==> src/rtl/alu_pkg.sv <==
// Definitions shared by the multi-cycle ALU execution units.
// Includes the FSM state encoding, the default datapath width and the Zhigh fill value.
package alu_pkg;

  typedef enum logic [1:0] {
    IDLE   = 2'd0,
    ROTATE = 2'd1,
    DONE   = 2'd2
  } state_e;

  localparam int DEFAULT_WIDTH = 32;

  // Units that produce no high result word drive every Zhigh bit with this value.
  localparam logic ZHIGH_BIT = 1'b0;

endpackage

==> src/rtl/seq_rol_unit_rol_step.sv <==
// Combinational rotate-left of a WIDTH-bit word by k positions, where k is 0..STEP.
// The rotating unit applies one of these steps on each clock.
module rol_step
  import alu_pkg::*;
#(
  parameter int WIDTH = DEFAULT_WIDTH,
  parameter int STEP  = 1,
  localparam int KW   = $clog2(STEP + 1)
) (
  input  logic [WIDTH-1:0] data_i,
  input  logic [KW-1:0]    k_i,
  output logic [WIDTH-1:0] data_o
);

  logic [2*WIDTH-1:0] doubled;
  logic               unused_low;

  // Shifting two copies side by side makes the bits leaving the top wrap into the bottom.
  assign doubled    = {data_i, data_i} << k_i;
  assign data_o     = doubled[2*WIDTH-1:WIDTH];
  assign unused_low = ^doubled[WIDTH-1:0];

endmodule

==> src/rtl/seq_rol_unit.sv <==
// Multi-cycle rotate-left unit with a start/busy/done handshake.
// It rotates x left by (y mod WIDTH), up to STEP positions per clock, and writes the result to Zlow.
module seq_rol_unit
  import alu_pkg::*;
#(
  parameter int WIDTH = DEFAULT_WIDTH,
  parameter int STEP  = 1,
  localparam int CW   = $clog2(WIDTH),
  localparam int KW   = $clog2(STEP + 1)
) (
  input  logic             clock,
  input  logic             clear_n,
  input  logic             start,
  input  logic [WIDTH-1:0] x,
  input  logic [WIDTH-1:0] y,
  output logic             busy,
  output logic             done,
  output logic [WIDTH-1:0] Zlow,
  output logic [WIDTH-1:0] Zhigh
);

  state_e           state_q;
  logic [WIDTH-1:0] sreg_q, sreg_d;
  logic [CW-1:0]    cnt_q, cnt_d;
  logic [KW-1:0]    k_w;
  logic [WIDTH-1:0] zlow_q;
  logic             busy_q, done_q;
  logic [CW-1:0]    amount_w;
  logic             unused_y;

  assign amount_w = y[CW-1:0];
  assign unused_y = ^y[WIDTH-1:CW];

  always_comb begin
    k_w = KW'(STEP);
    if (32'(cnt_q) < STEP) begin
      k_w = KW'(cnt_q);
    end
    cnt_d = cnt_q - CW'(k_w);
  end

  rol_step #(
    .WIDTH (WIDTH),
    .STEP  (STEP)
  ) u_rol_step (
    .data_i (sreg_q),
    .k_i    (k_w),
    .data_o (sreg_d)
  );

  // Zlow is loaded only on entry to DONE, so partial rotations never appear on it.
  always_ff @(posedge clock or negedge clear_n) begin
    if (!clear_n) begin
      state_q <= IDLE;
      sreg_q  <= '0;
      cnt_q   <= '0;
      zlow_q  <= '0;
      busy_q  <= 1'b0;
      done_q  <= 1'b0;
    end else begin
      case (state_q)
        IDLE: begin
          if (start) begin
            sreg_q <= x;
            cnt_q  <= amount_w;
            busy_q <= 1'b1;
            if (amount_w == '0) begin
              zlow_q  <= x;
              done_q  <= 1'b1;
              state_q <= DONE;
            end else begin
              state_q <= ROTATE;
            end
          end
        end
        ROTATE: begin
          sreg_q <= sreg_d;
          cnt_q  <= cnt_d;
          if (cnt_d == '0) begin
            zlow_q  <= sreg_d;
            done_q  <= 1'b1;
            state_q <= DONE;
          end
        end
        DONE: begin
          busy_q  <= 1'b0;
          done_q  <= 1'b0;
          state_q <= IDLE;
        end
        default: begin
          busy_q  <= 1'b0;
          done_q  <= 1'b0;
          state_q <= IDLE;
        end
      endcase
    end
  end

  assign busy  = busy_q;
  assign done  = done_q;
  assign Zlow  = zlow_q;
  assign Zhigh = {WIDTH{ZHIGH_BIT}};

endmodule

==> config.mk <==
export PLATFORM = ihp-sg13g2
export DESIGN_NAME = seq_rol_unit
export DESIGN_NICKNAME = d
export VERILOG_FILES = /design/src/rtl/alu_pkg.sv /design/src/rtl/seq_rol_unit_rol_step.sv /design/src/rtl/seq_rol_unit.sv
export SDC_FILE = /design/constraint.sdc
export NUM_CORES = 1
export LEC_CHECK = 0
export CORE_UTILIZATION = 50
export DETAILED_ROUTE_END_ITERATION = 12
export DONT_BUFFER_PORTS = 1
export PLACE_DENSITY = 0.71
export SYNTH_ARGS = -nofsm -noshare
export SYNTH_HDL_FRONTEND = slang
export SYNTH_HIERARCHICAL = 1
export SYNTH_SLANG_ARGS = --single-unit
export TNS_END_PERCENT = 20
==> constraint.sdc <==
create_clock -name clock -period 1.8 [get_ports clock]
set_clock_uncertainty 0.15 [all_clocks]
set_input_delay 0.54 -clock clock [delete_from_list [all_inputs] [get_ports clock]]
set_output_delay 0.54 -clock clock [all_outputs]
set_load 0.01 [all_outputs]
==> results of run 1 <==
==> cell usage in the layout, fill, tap and decap left out, types with 3 or more instances in the layout <==
cell type  instances
nand2b_1           4
nor3_1             3
nand2_1           27
buf_8             19
dfrbpq_1          73
mux2_1            51
o21ai_1           33
mux2_2             5
inv_1             60
buf_1             33
buf_4              4
a21oi_1           30
tielo             32
a221oi_1          24
buf_2              6
nor2_1            56
a22oi_1            4
==> report_power, final <==
part / switching (W) / total, W / internal, W
Sequential: 0.000424 / 0.00367 / 0.00324
Combinational: 0.000905 / 0.00186 / 0.000955
Clock: 0.000446 / 0.00113 / 0.000681
Total: 0.00178 / 0.00665 / 0.00488
==> final cells by class <==
type	instances	area (sq um)
tie	32	232
clock buffer	17	392
timing repair buffer	45	408
multi-input combinational	250	2810
sequential	73	3580
fill	761	6490
clock inverter	7	38.1
inverter	53	288
==> metrics by stage <==
step	utilization [%]	instance area [sq um]	cells	worst slack, ns
floorplan	-	7650	469	0.275
global placement	51.3	7300	453	0.143
detailed placement	51.3	7300	453	0.127
CTS	54.3	7730	477	0.109
global route	54.4	7740	477	0.0576
finish	54.4	7740	477	0.173
==> flip-flops by register name, summed over array words and instances, names as in the netlist <==
register	flops
Zlow	32
busy	1
cnt_q	5
done	1
sreg_q	32
state_q	2
==> kinds of logic after synthesis <==
group	share of synthesized area, %
buffers and inverters	14.1
and+or+nand+nor	10.9
AOI/OAI and AO/OA	13.0
DFF	48.1
muxes	13.8
other	0.0977
==> routing by layer <==
metal | track usage, % | wire (microns) | share of wire (%) | vias up
Metal1 | - | - | - | 1542
Metal2 | 18.3 | 6800 | 53 | 1315
Metal3 | 11.7 | 5920 | 46 | 53
Metal4 | 0 | 203 | 1.6 | 0
Metal5 | 0 | 0 | 0 | -
==> final timing paths <==
check	endpoint	cells after the start	start
min in group asynchronous	sreg_q[7]$_DFFE_PN0P_	0	clear_n
setup reg to reg	sreg_q[16]$_DFFE_PN0P_	9	cnt_q[1]$_DFFE_PN0P_
setup / recovery	sreg_q[16]$_DFFE_PN0P_	9	cnt_q[1]$_DFFE_PN0P_
hold reg to reg	sreg_q[12]$_DFFE_PN0P_	2	sreg_q[12]$_DFFE_PN0P_
hold / removal	sreg_q[12]$_DFFE_PN0P_	2	sreg_q[12]$_DFFE_PN0P_
max in group asynchronous	Zlow[21]$_DFFE_PN0P_	0	clear_n
==> critical path: cells and delay by family, from the launching register on <==
family | cells | cell delay [ns]
AND/OR/NAND/NOR | 3 | 0.42
AO/OA/AOI/OAI | 2 | 0.14
flip-flops | 1 | 0.24
buffers and inverters | 3 | 0.38
multiplexers | 1 | 0.18
==> timing repair <==
action	4_1_cts	5_1_grt
setup buffers	0	0
endpoints found under the setup margin	0	5
hold endpoints to repair	0	0
gates resized for setup	0	1
==> flow_metrics.tcl, run 1 <==
set metrics [dict create \
    netlist_area_sq_um 7430 \
    antenna_found_initial 0 \
    synth.top_cell.area_share_pct 48.1 \
    post-route-min-period_ns 1.63 \
    synth_cell_type_count 29 \
    slowest_stage "dfrbpq_1" \
    peakVddDrop_mv 7.54 \
    cts-root-buf "buf_4" \
    grt_usage_pct 7.31 \
    cp-end-kind "register" \
    p_leak_nw 451 \
    tritoncts "done" \
    finalSetupViolCount 0 \
    yosys.area.top_type "dfrbpq_1" \
    ys_seq_area_share_pct 48.1 \
    critPathMostFrequentCell "buf_1" \
    critPathMaxFanout 8 \
    min_path_type "register to register" \
    layout-drive-gt1-share_pct 7.97 \
    grt_pass1_wl_microns 20300 \
    critPathArrivalTime_ns 1.68 \
    syn_inst 438 \
    cts_hold_buf 0 \
    start_util_pct 52.2 \
    antenna_cells 0 \
    drtIter0Drc 245 \
    dieWidth_microns 157 \
    cts_max_path_buffers 2 \
    yosysMostFrequentCell "dfrbpq_1" \
    first_global_vias 3071 \
    cellPowerDensity_nw_per_um2 859 \
    coreArea_sq_um 14200 \
    cts.htree.levels 4 \
    gr-total-overflow 0 \
    tightest_slew_ns 0.229 \
    clock_sinks 73 \
    place.gp.congestion 0.540 \
    slowest_delay_ns 0.24 \
    crit_chain "nor4_2 -> nand2b_1 -> buf_1 -> buf_1 -> mux2_1 -> inv_1 -> nor2_1 -> a21oi_1 -> o21ai_1" \
    rsz0062_at_grt "no" \
    taps 0 \
    rows 31 \
    max_cap_violations 0 \
    cts_buffers 17 \
    r2r_slack_ns 0.17 \
    vias 2910 \
    ant_nets 0 \
    hold_slack_ns 0.145 \
    violations "fanout limit" \
    synthToLayoutAreaGrowth_pct 4.25 \
    routed_wl_microns 12900 \
    synth_top_cells_by_area "dfrbpq_1, mux2_1, nor2_1" \
    wl_per_cell_microns 27.1 \
    io_pins 133 \
    die-area_sq_um 24600 \
    max_slew_margin_pct 90.9 \
    fmax_mhz 614 \
    power_w 0.00665 \
    hold_violations 0 \
    routed_via_density 6.10 \
    required_ns 1.85 \
    dp_hpwl_microns 9710 \
    ys_seq_elements 73 \
    clkTransAtPathRegs_ns 0.03 \
    avgSynthCellArea_sq_um 17.0 \
    io_buffers 0 \
    final.setup.tns_ns 0 \
    dr.pass1.iters 5 \
    grt_start_max_net_pins 74 \
    die_h_microns 157 \
    slew_violations 0 \
    ys.flop_type "dfrbpq_1" \
    fin_nets 539 \
    drv_fanout 1 \
    drc 0 \
    crit_type "register to register" \
    yosysWarningCount 4 \
    clk_latency_ns 0.33 \
    start_kind "register" \
    timing.final.crit_share_pct 90.4 \
    status "finished with violations" \
    synthTopCellsByCount "dfrbpq_1, nor2_1, inv_1" \
]
Power figures use the tool's default switching activity.
==> inputs of run 2 (changes only) <==
==> constraint.sdc (replaced) <==
create_clock -name clock -period 1.8 [get_ports clock]
set_clock_uncertainty 0.15 [all_clocks]
set_input_delay 0.36 -clock clock [delete_from_list [all_inputs] [get_ports clock]]
set_output_delay 0.36 -clock clock [all_outputs]
set_load 0.01 [all_outputs]
==> run 2 against run 1 <==
  * The flow finishes with violations (hold timing, fanout limit)
  * Sequential share of layout area decreased by 2.3 points
  * Non-clock buffer count rose by 29
  * Clock-buffer cell count did not move
  * First-iteration DRC count fell by 32%
  * Clock power hardly changed
  * Wire length is 6.7% higher
  * Register-to-register slack better by 0.03 ns
  * Global-route usage increased by 0.37 points
  * Worst setup slack better by 0.032 ns
  * Combinational power barely moved
  * Critical path depth stayed put
  * Flip-flop and latch count unchanged
  * Largest cell class unchanged
==> flow_metrics.tcl, run 2 (synthesized netlist as in run 1, its figures left out) <==
set metrics [dict create \
    first_global_vias 3186 \
    io_pins 133 \
    fmax_mhz 627 \
    nFillCells 735 \
    start_util_pct 52.2 \
    critPathArrivalTime_ns 1.65 \
    placed_area_sq_um 7230 \
    cts-root-buf "buf_4" \
    crit_cells 9 \
    clkTransAtPathRegs_ns 0.03 \
    clock_sinks 73 \
    dr.pass1.iters 4 \
    slowest_delay_ns 0.24 \
    cts_buffers 17 \
    cp-end-kind "register" \
    synthToLayoutAreaGrowth_pct 9.82 \
    finalSetupViolCount 0 \
    timing.final.crit_share_pct 88.6 \
    cp-startpoint "cnt_q[1]$_DFFE_PN0P_" \
    dp_hpwl_microns 9760 \
    grt_pass1_wl_microns 21200 \
    antenna_found_initial 0 \
    coreArea_sq_um 14200 \
    routed_wl_microns 13800 \
    io_buffers 0 \
    dieWidth_microns 157 \
    die-area_sq_um 24600 \
    drtIter0Drc 166 \
    regArea_sq_um 3580 \
    ant_nets 0 \
    place.gp.congestion 0.550 \
    min_path_type "input pin to async pin" \
    hold_slack_ns -0.0158 \
    slew_violations 0 \
    wl_per_cell_microns 27.3 \
    violations "hold timing, fanout limit" \
    taps 0 \
    crit_type "register to register" \
    grt_start_max_net_pins 69 \
    tritoncts "done" \
    tightest_slew_ns 0.464 \
    clk_latency_ns 0.34 \
    status "finished with violations" \
    grt_usage_pct 7.68 \
    cts.htree.levels 4 \
    reg2reg_depth 9 \
    slowest_stage "nor4_2" \
    final_area_sq_um 8160 \
    max_slew_margin_pct 81.5 \
    layout-drive-gt1-share_pct 7.31 \
    routed_via_density 6.08 \
    antenna_cells 0 \
    required_ns 1.85 \
    final.setup.tns_ns 0 \
    vias 3074 \
    cts_max_path_buffers 2 \
    r2r-start "cnt_q[1]$_DFFE_PN0P_" \
    cpLargestDelayFamily "simple AND/OR/NAND/NOR gates" \
    peakVddDrop_mv 9.00 \
    gr-total-overflow 0 \
    post-route-min-period_ns 1.60 \
    rows 31 \
    final_cell_mix "dfrbpq_1, inv_1, nor2_1" \
    drv_fanout 2 \
    worst-path-buf-inv 3 \
    critPathMaxFanout 8 \
    crit_chain "nor4_2 -> nand2b_1 -> buf_4 -> buf_2 -> mux2_1 -> inv_1 -> nor2_1 -> a21oi_1 -> o21ai_1" \
    fin_nets 568 \
    multi_input_area_sq_um 2810 \
    die_h_microns 157 \
    rsz0062_at_grt "no" \
    max_cap_violations 0 \
    start_kind "register" \
    layout.cells.most_common "dfrbpq_1" \
    hold_violations 51 \
    drc 0 \
    p_leak_nw 436 \
    cellPowerDensity_nw_per_um2 823 \
]
## run 2: report_power, final
group          internal [W]  switching [W]  total [W]
Clock              0.000681       0.000460    0.00114
Combinational      0.000966       0.000926    0.00189
Sequential          0.00324       0.000435    0.00368
Total               0.00489        0.00182    0.00671
## run 2: path summary, 6_finish.rpt
kind                       slack (ns)                      to
max                              0.20   sreg_q[9]$_DFFE_PN0P_
min                             -0.02  sreg_q[10]$_DFFE_PN0P_
max reg2reg                      0.20   sreg_q[9]$_DFFE_PN0P_
min reg2reg                      0.15  sreg_q[11]$_DFFE_PN0P_
max in group asynchronous        0.70  sreg_q[29]$_DFFE_PN0P_
min in group clock               0.02    Zlow[22]$_DFFE_PN0P_
## run 2: cell type report
class	instances	share of cell area (%)
repair buffers	74	10.1
flip-flops and latches	73	43.8
inverters	53	3.54
multi-input cells	250	34.4
tie cells	32	2.85
clock inverters	7	0.467
clock buffers	17	4.80
## run 2: repair_timing
item,CTS,global route
setup buffers,0,3
endpoints found under the setup margin,0,20
gates resized for setup,0,1
endpoints found under the hold margin,28,20
hold buffers,23,5
## run 2: metal layers
metal	vias up	wire, microns	global-route usage (%)	share of wire [%]
Metal1	1595	-	-	-
Metal2	1433	7330	18.5	53
Metal3	46	6320	12.8	46
Metal4	0	139	0	1.0
Metal5	-	0	0	0
## run 2: metrics by stage
| stage | util (%) | hold WS, ns | setup WS, ns | cells | power, W |
|---|---|---|---|---|---|
| after global placement | 50.8 | 0.134 | 0.0675 | 451 | 0.00545 |
| after global routing | 57.3 | 0.00189 | 0.0694 | 506 | 0.00710 |
| after CTS | 56.5 | 0.000921 | 0.0729 | 498 | 0.00671 |
| after floorplan | - | 0.122 | 0.374 | 469 | 0.00521 |
| after detailed placement | 50.8 | 0.131 | -0.0162 | 451 | 0.00552 |
| final | 57.3 | -0.0158 | 0.205 | 506 | 0.00671 |
==> inputs of run 3 (changes only) <==
--- a/config.mk
+++ b/config.mk
@@ -9,8 +9,8 @@
 export DETAILED_ROUTE_END_ITERATION = 12
 export DONT_BUFFER_PORTS = 1
 export PLACE_DENSITY = 0.71
+export REMOVE_ABC_BUFFERS = 1
 export SYNTH_ARGS = -nofsm -noshare
 export SYNTH_HDL_FRONTEND = slang
-export SYNTH_HIERARCHICAL = 1
 export SYNTH_SLANG_ARGS = --single-unit
 export TNS_END_PERCENT = 20
==> run 3 against run 2 <==
  * Final cell count increased by 11%
  * Die area increased by 4.7%
  * Clock-buffer cell count unchanged
  * Critical path type unchanged
  * Worst setup slack improved by 0.0080 ns
  * Via count increased by 25%
  * The run still ends with hold timing, fanout limit unresolved
  * Critical path depth decreased by 4
  * Maximum frequency increased by 0.50%
==> flow_metrics.tcl, run 3 <==
set metrics [dict create \
    ys_seq_elements 73 \
    vias 3844 \
    final_area_sq_um 8410 \
    die_h_microns 161 \
    yosysMostFrequentCell "dfrbpq_1" \
    routed_wl_microns 17500 \
    place.gp.congestion 0.526 \
    routed_via_density 6.85 \
    cts-root-buf "buf_4" \
    power_w 0.00717 \
    avgSynthCellArea_sq_um 15.4 \
    ys.flop_type "dfrbpq_1" \
    ant_nets 0 \
    grt_start_max_net_pins 62 \
    max_cap_violations 0 \
    layout-drive-gt1-share_pct 5.70 \
    cp-end-kind "register" \
    tightest_slew_ns 0.487 \
    wl_per_cell_microns 31.2 \
    hold_violations 37 \
    clk_latency_ns 0.34 \
    yosysWarningCount 1 \
    cts_setup_buffers 0 \
    drv_fanout 2 \
    min_path_type "input pin to async pin" \
    start_kind "register" \
    dp_hpwl_microns 12600 \
    fin_nets 623 \
    first_global_vias 3968 \
    syn_inst 513 \
    drtIter0Drc 399 \
    cts_buffers 17 \
    antenna_cells 0 \
    violations "hold timing, fanout limit" \
    tritoncts "done" \
    peakVddDrop_mv 15.5 \
    status "finished with violations" \
    die-area_sq_um 25800 \
    ys_seq_area_share_pct 45.4 \
    coreArea_sq_um 15100 \
    synthToLayoutAreaGrowth_pct 6.73 \
    layout.cells.most_common "dfrbpq_1" \
    synth_cell_type_count 29 \
    p_leak_nw 463 \
    start_util_pct 52.2 \
    io_buffers 0 \
    yosys.area.top_type "dfrbpq_1" \
    finalSetupViolCount 0 \
    dr.pass1.iters 4 \
    post-route-min-period_ns 1.59 \
    clock_sinks 73 \
    gr-total-overflow 0 \
    critPathMaxFanout 8 \
    timing.final.crit_share_pct 88.2 \
    hold_slack_ns -0.0148 \
    rows 32 \
    taps 0 \
    cts-resized-gates 0 \
    drc 0 \
    netlist_area_sq_um 7880 \
    io_pins 133 \
    grt_pass1_wl_microns 27100 \
    max_slew_margin_pct 80.6 \
    synthTopCellsByCount "dfrbpq_1, buf_1, nand2b_1" \
    antenna_found_initial 0 \
    placed_area_sq_um 7830 \
    cts_max_path_buffers 2 \
    synth_top_cells_by_area "dfrbpq_1, nand2b_1, buf_1" \
    dieWidth_microns 161 \
    critPathArrivalTime_ns 1.66 \
    clkTransAtPathRegs_ns 0.03 \
    grt_usage_pct 9.19 \
    final_cell_mix "dfrbpq_1, buf_1, nand2b_1" \
    synth.top_cell.area_share_pct 45.4 \
    slew_violations 0 \
    required_ns 1.87 \
    rsz0062_at_grt "no" \
    fmax_mhz 630 \
    cts.htree.levels 4 \
    crit_type "register to register" \
    cellPowerDensity_nw_per_um2 854 \
]
## run 3: changes by cell type after synthesis, sizes merged, moves of 5 or more
cell | before | now
nand2b | 4 | 53
mux2 | 56 | 9
a22oi | 4 | 34
nor2 | 58 | 31
nor3 | 3 | 29
a21o | 0 | 24
buf | 61 | 83
nand4 | 1 | 23
nand2 | 27 | 9
inv | 53 | 38
o21ai | 33 | 43
a21oi | 30 | 25
## run 3: layout make-up
type | count | area [sq um]
inverter | 38 | 207
tie | 32 | 232
sequential | 73 | 3580
multi-input combinational | 318 | 3270
fill | 837 | 6690
clock inverter | 7 | 38.1
clock buffer | 17 | 392
timing repair buffer | 76 | 689
## run 3: stage by stage
step / utilization [%] / setup TNS, ns / hold WS (ns) / std cells / setup slack [ns]
2_1_floorplan: - / -46.62 / 0.133 / 461 / -1.10
3_3_place_gp: 51.9 / 0 / 0.146 / 528 / 0.139
3_5_place_dp: 51.9 / 0 / 0.147 / 528 / 0.111
4_1_cts: 55.3 / 0 / 0.00431 / 557 / 0.232
5_1_grt: 55.7 / 0 / 0.00412 / 561 / 0.102
6_report: 55.7 / 0 / -0.0148 / 561 / 0.213
## run 3: per-layer routing
| metal | GRT usage [%] | wire length (microns) | vias up | share of wire [%] |
|---|---|---|---|---|
| Metal2 | 22.7 | 8450 | 1775 | 48 |
| Metal3 | 14.8 | 8120 | 176 | 46 |
| Metal1 | - | - | 1893 | - |
| Metal5 | 0 | 0 | - | 0 |
| Metal4 | 0.211 | 931 | 0 | 5.3 |
## run 3: final timing paths
kind                                        start                      to  slack (ns)  cells after the start
max                        state_q[1]$_DFFE_PN0P_    Zlow[16]$_DFFE_PN0P_        0.21                      5
min                                       clear_n    cnt_q[2]$_DFFE_PN0P_       -0.01                      0
max reg2reg                state_q[1]$_DFFE_PN0P_    Zlow[16]$_DFFE_PN0P_        0.21                      5
min reg2reg                sreg_q[29]$_DFFE_PN0P_  sreg_q[29]$_DFFE_PN0P_        0.16                      2
max in group asynchronous                 clear_n    Zlow[15]$_DFFE_PN0P_        0.71                      1
min in group clock                           y[1]    cnt_q[1]$_DFFE_PN0P_        0.03                      2
## run 3: worst max-delay path: stages (launching register included)
cell	delay [ns]
dfrbpq_1	0.24
nor4_2	0.41
buf_2	0.24
nand4_1	0.13
a221oi_1	0.19
a21o_1	0.11
## run 3: repair_timing
item,in CTS,in global routing
hold buffers,5,4
endpoints found under the hold margin,3,2
endpoints found under the setup margin,0,0
## run 3: cell families after synthesis
kind of cell	Yosys count	share of synthesized area, %
buf+inv	121	13.0
compound gates	150	20.8
flops	73	45.4
other cells	1	0.0922
mux	9	2.07
simple gates	159	18.6
## run 3: power by group
group | switching [W] | total, W | internal [W]
Combinational | 0.00138 | 0.00229 | 0.000908
Sequential | 0.000465 | 0.00375 | 0.00328
Clock | 0.000461 | 0.00114 | 0.000682
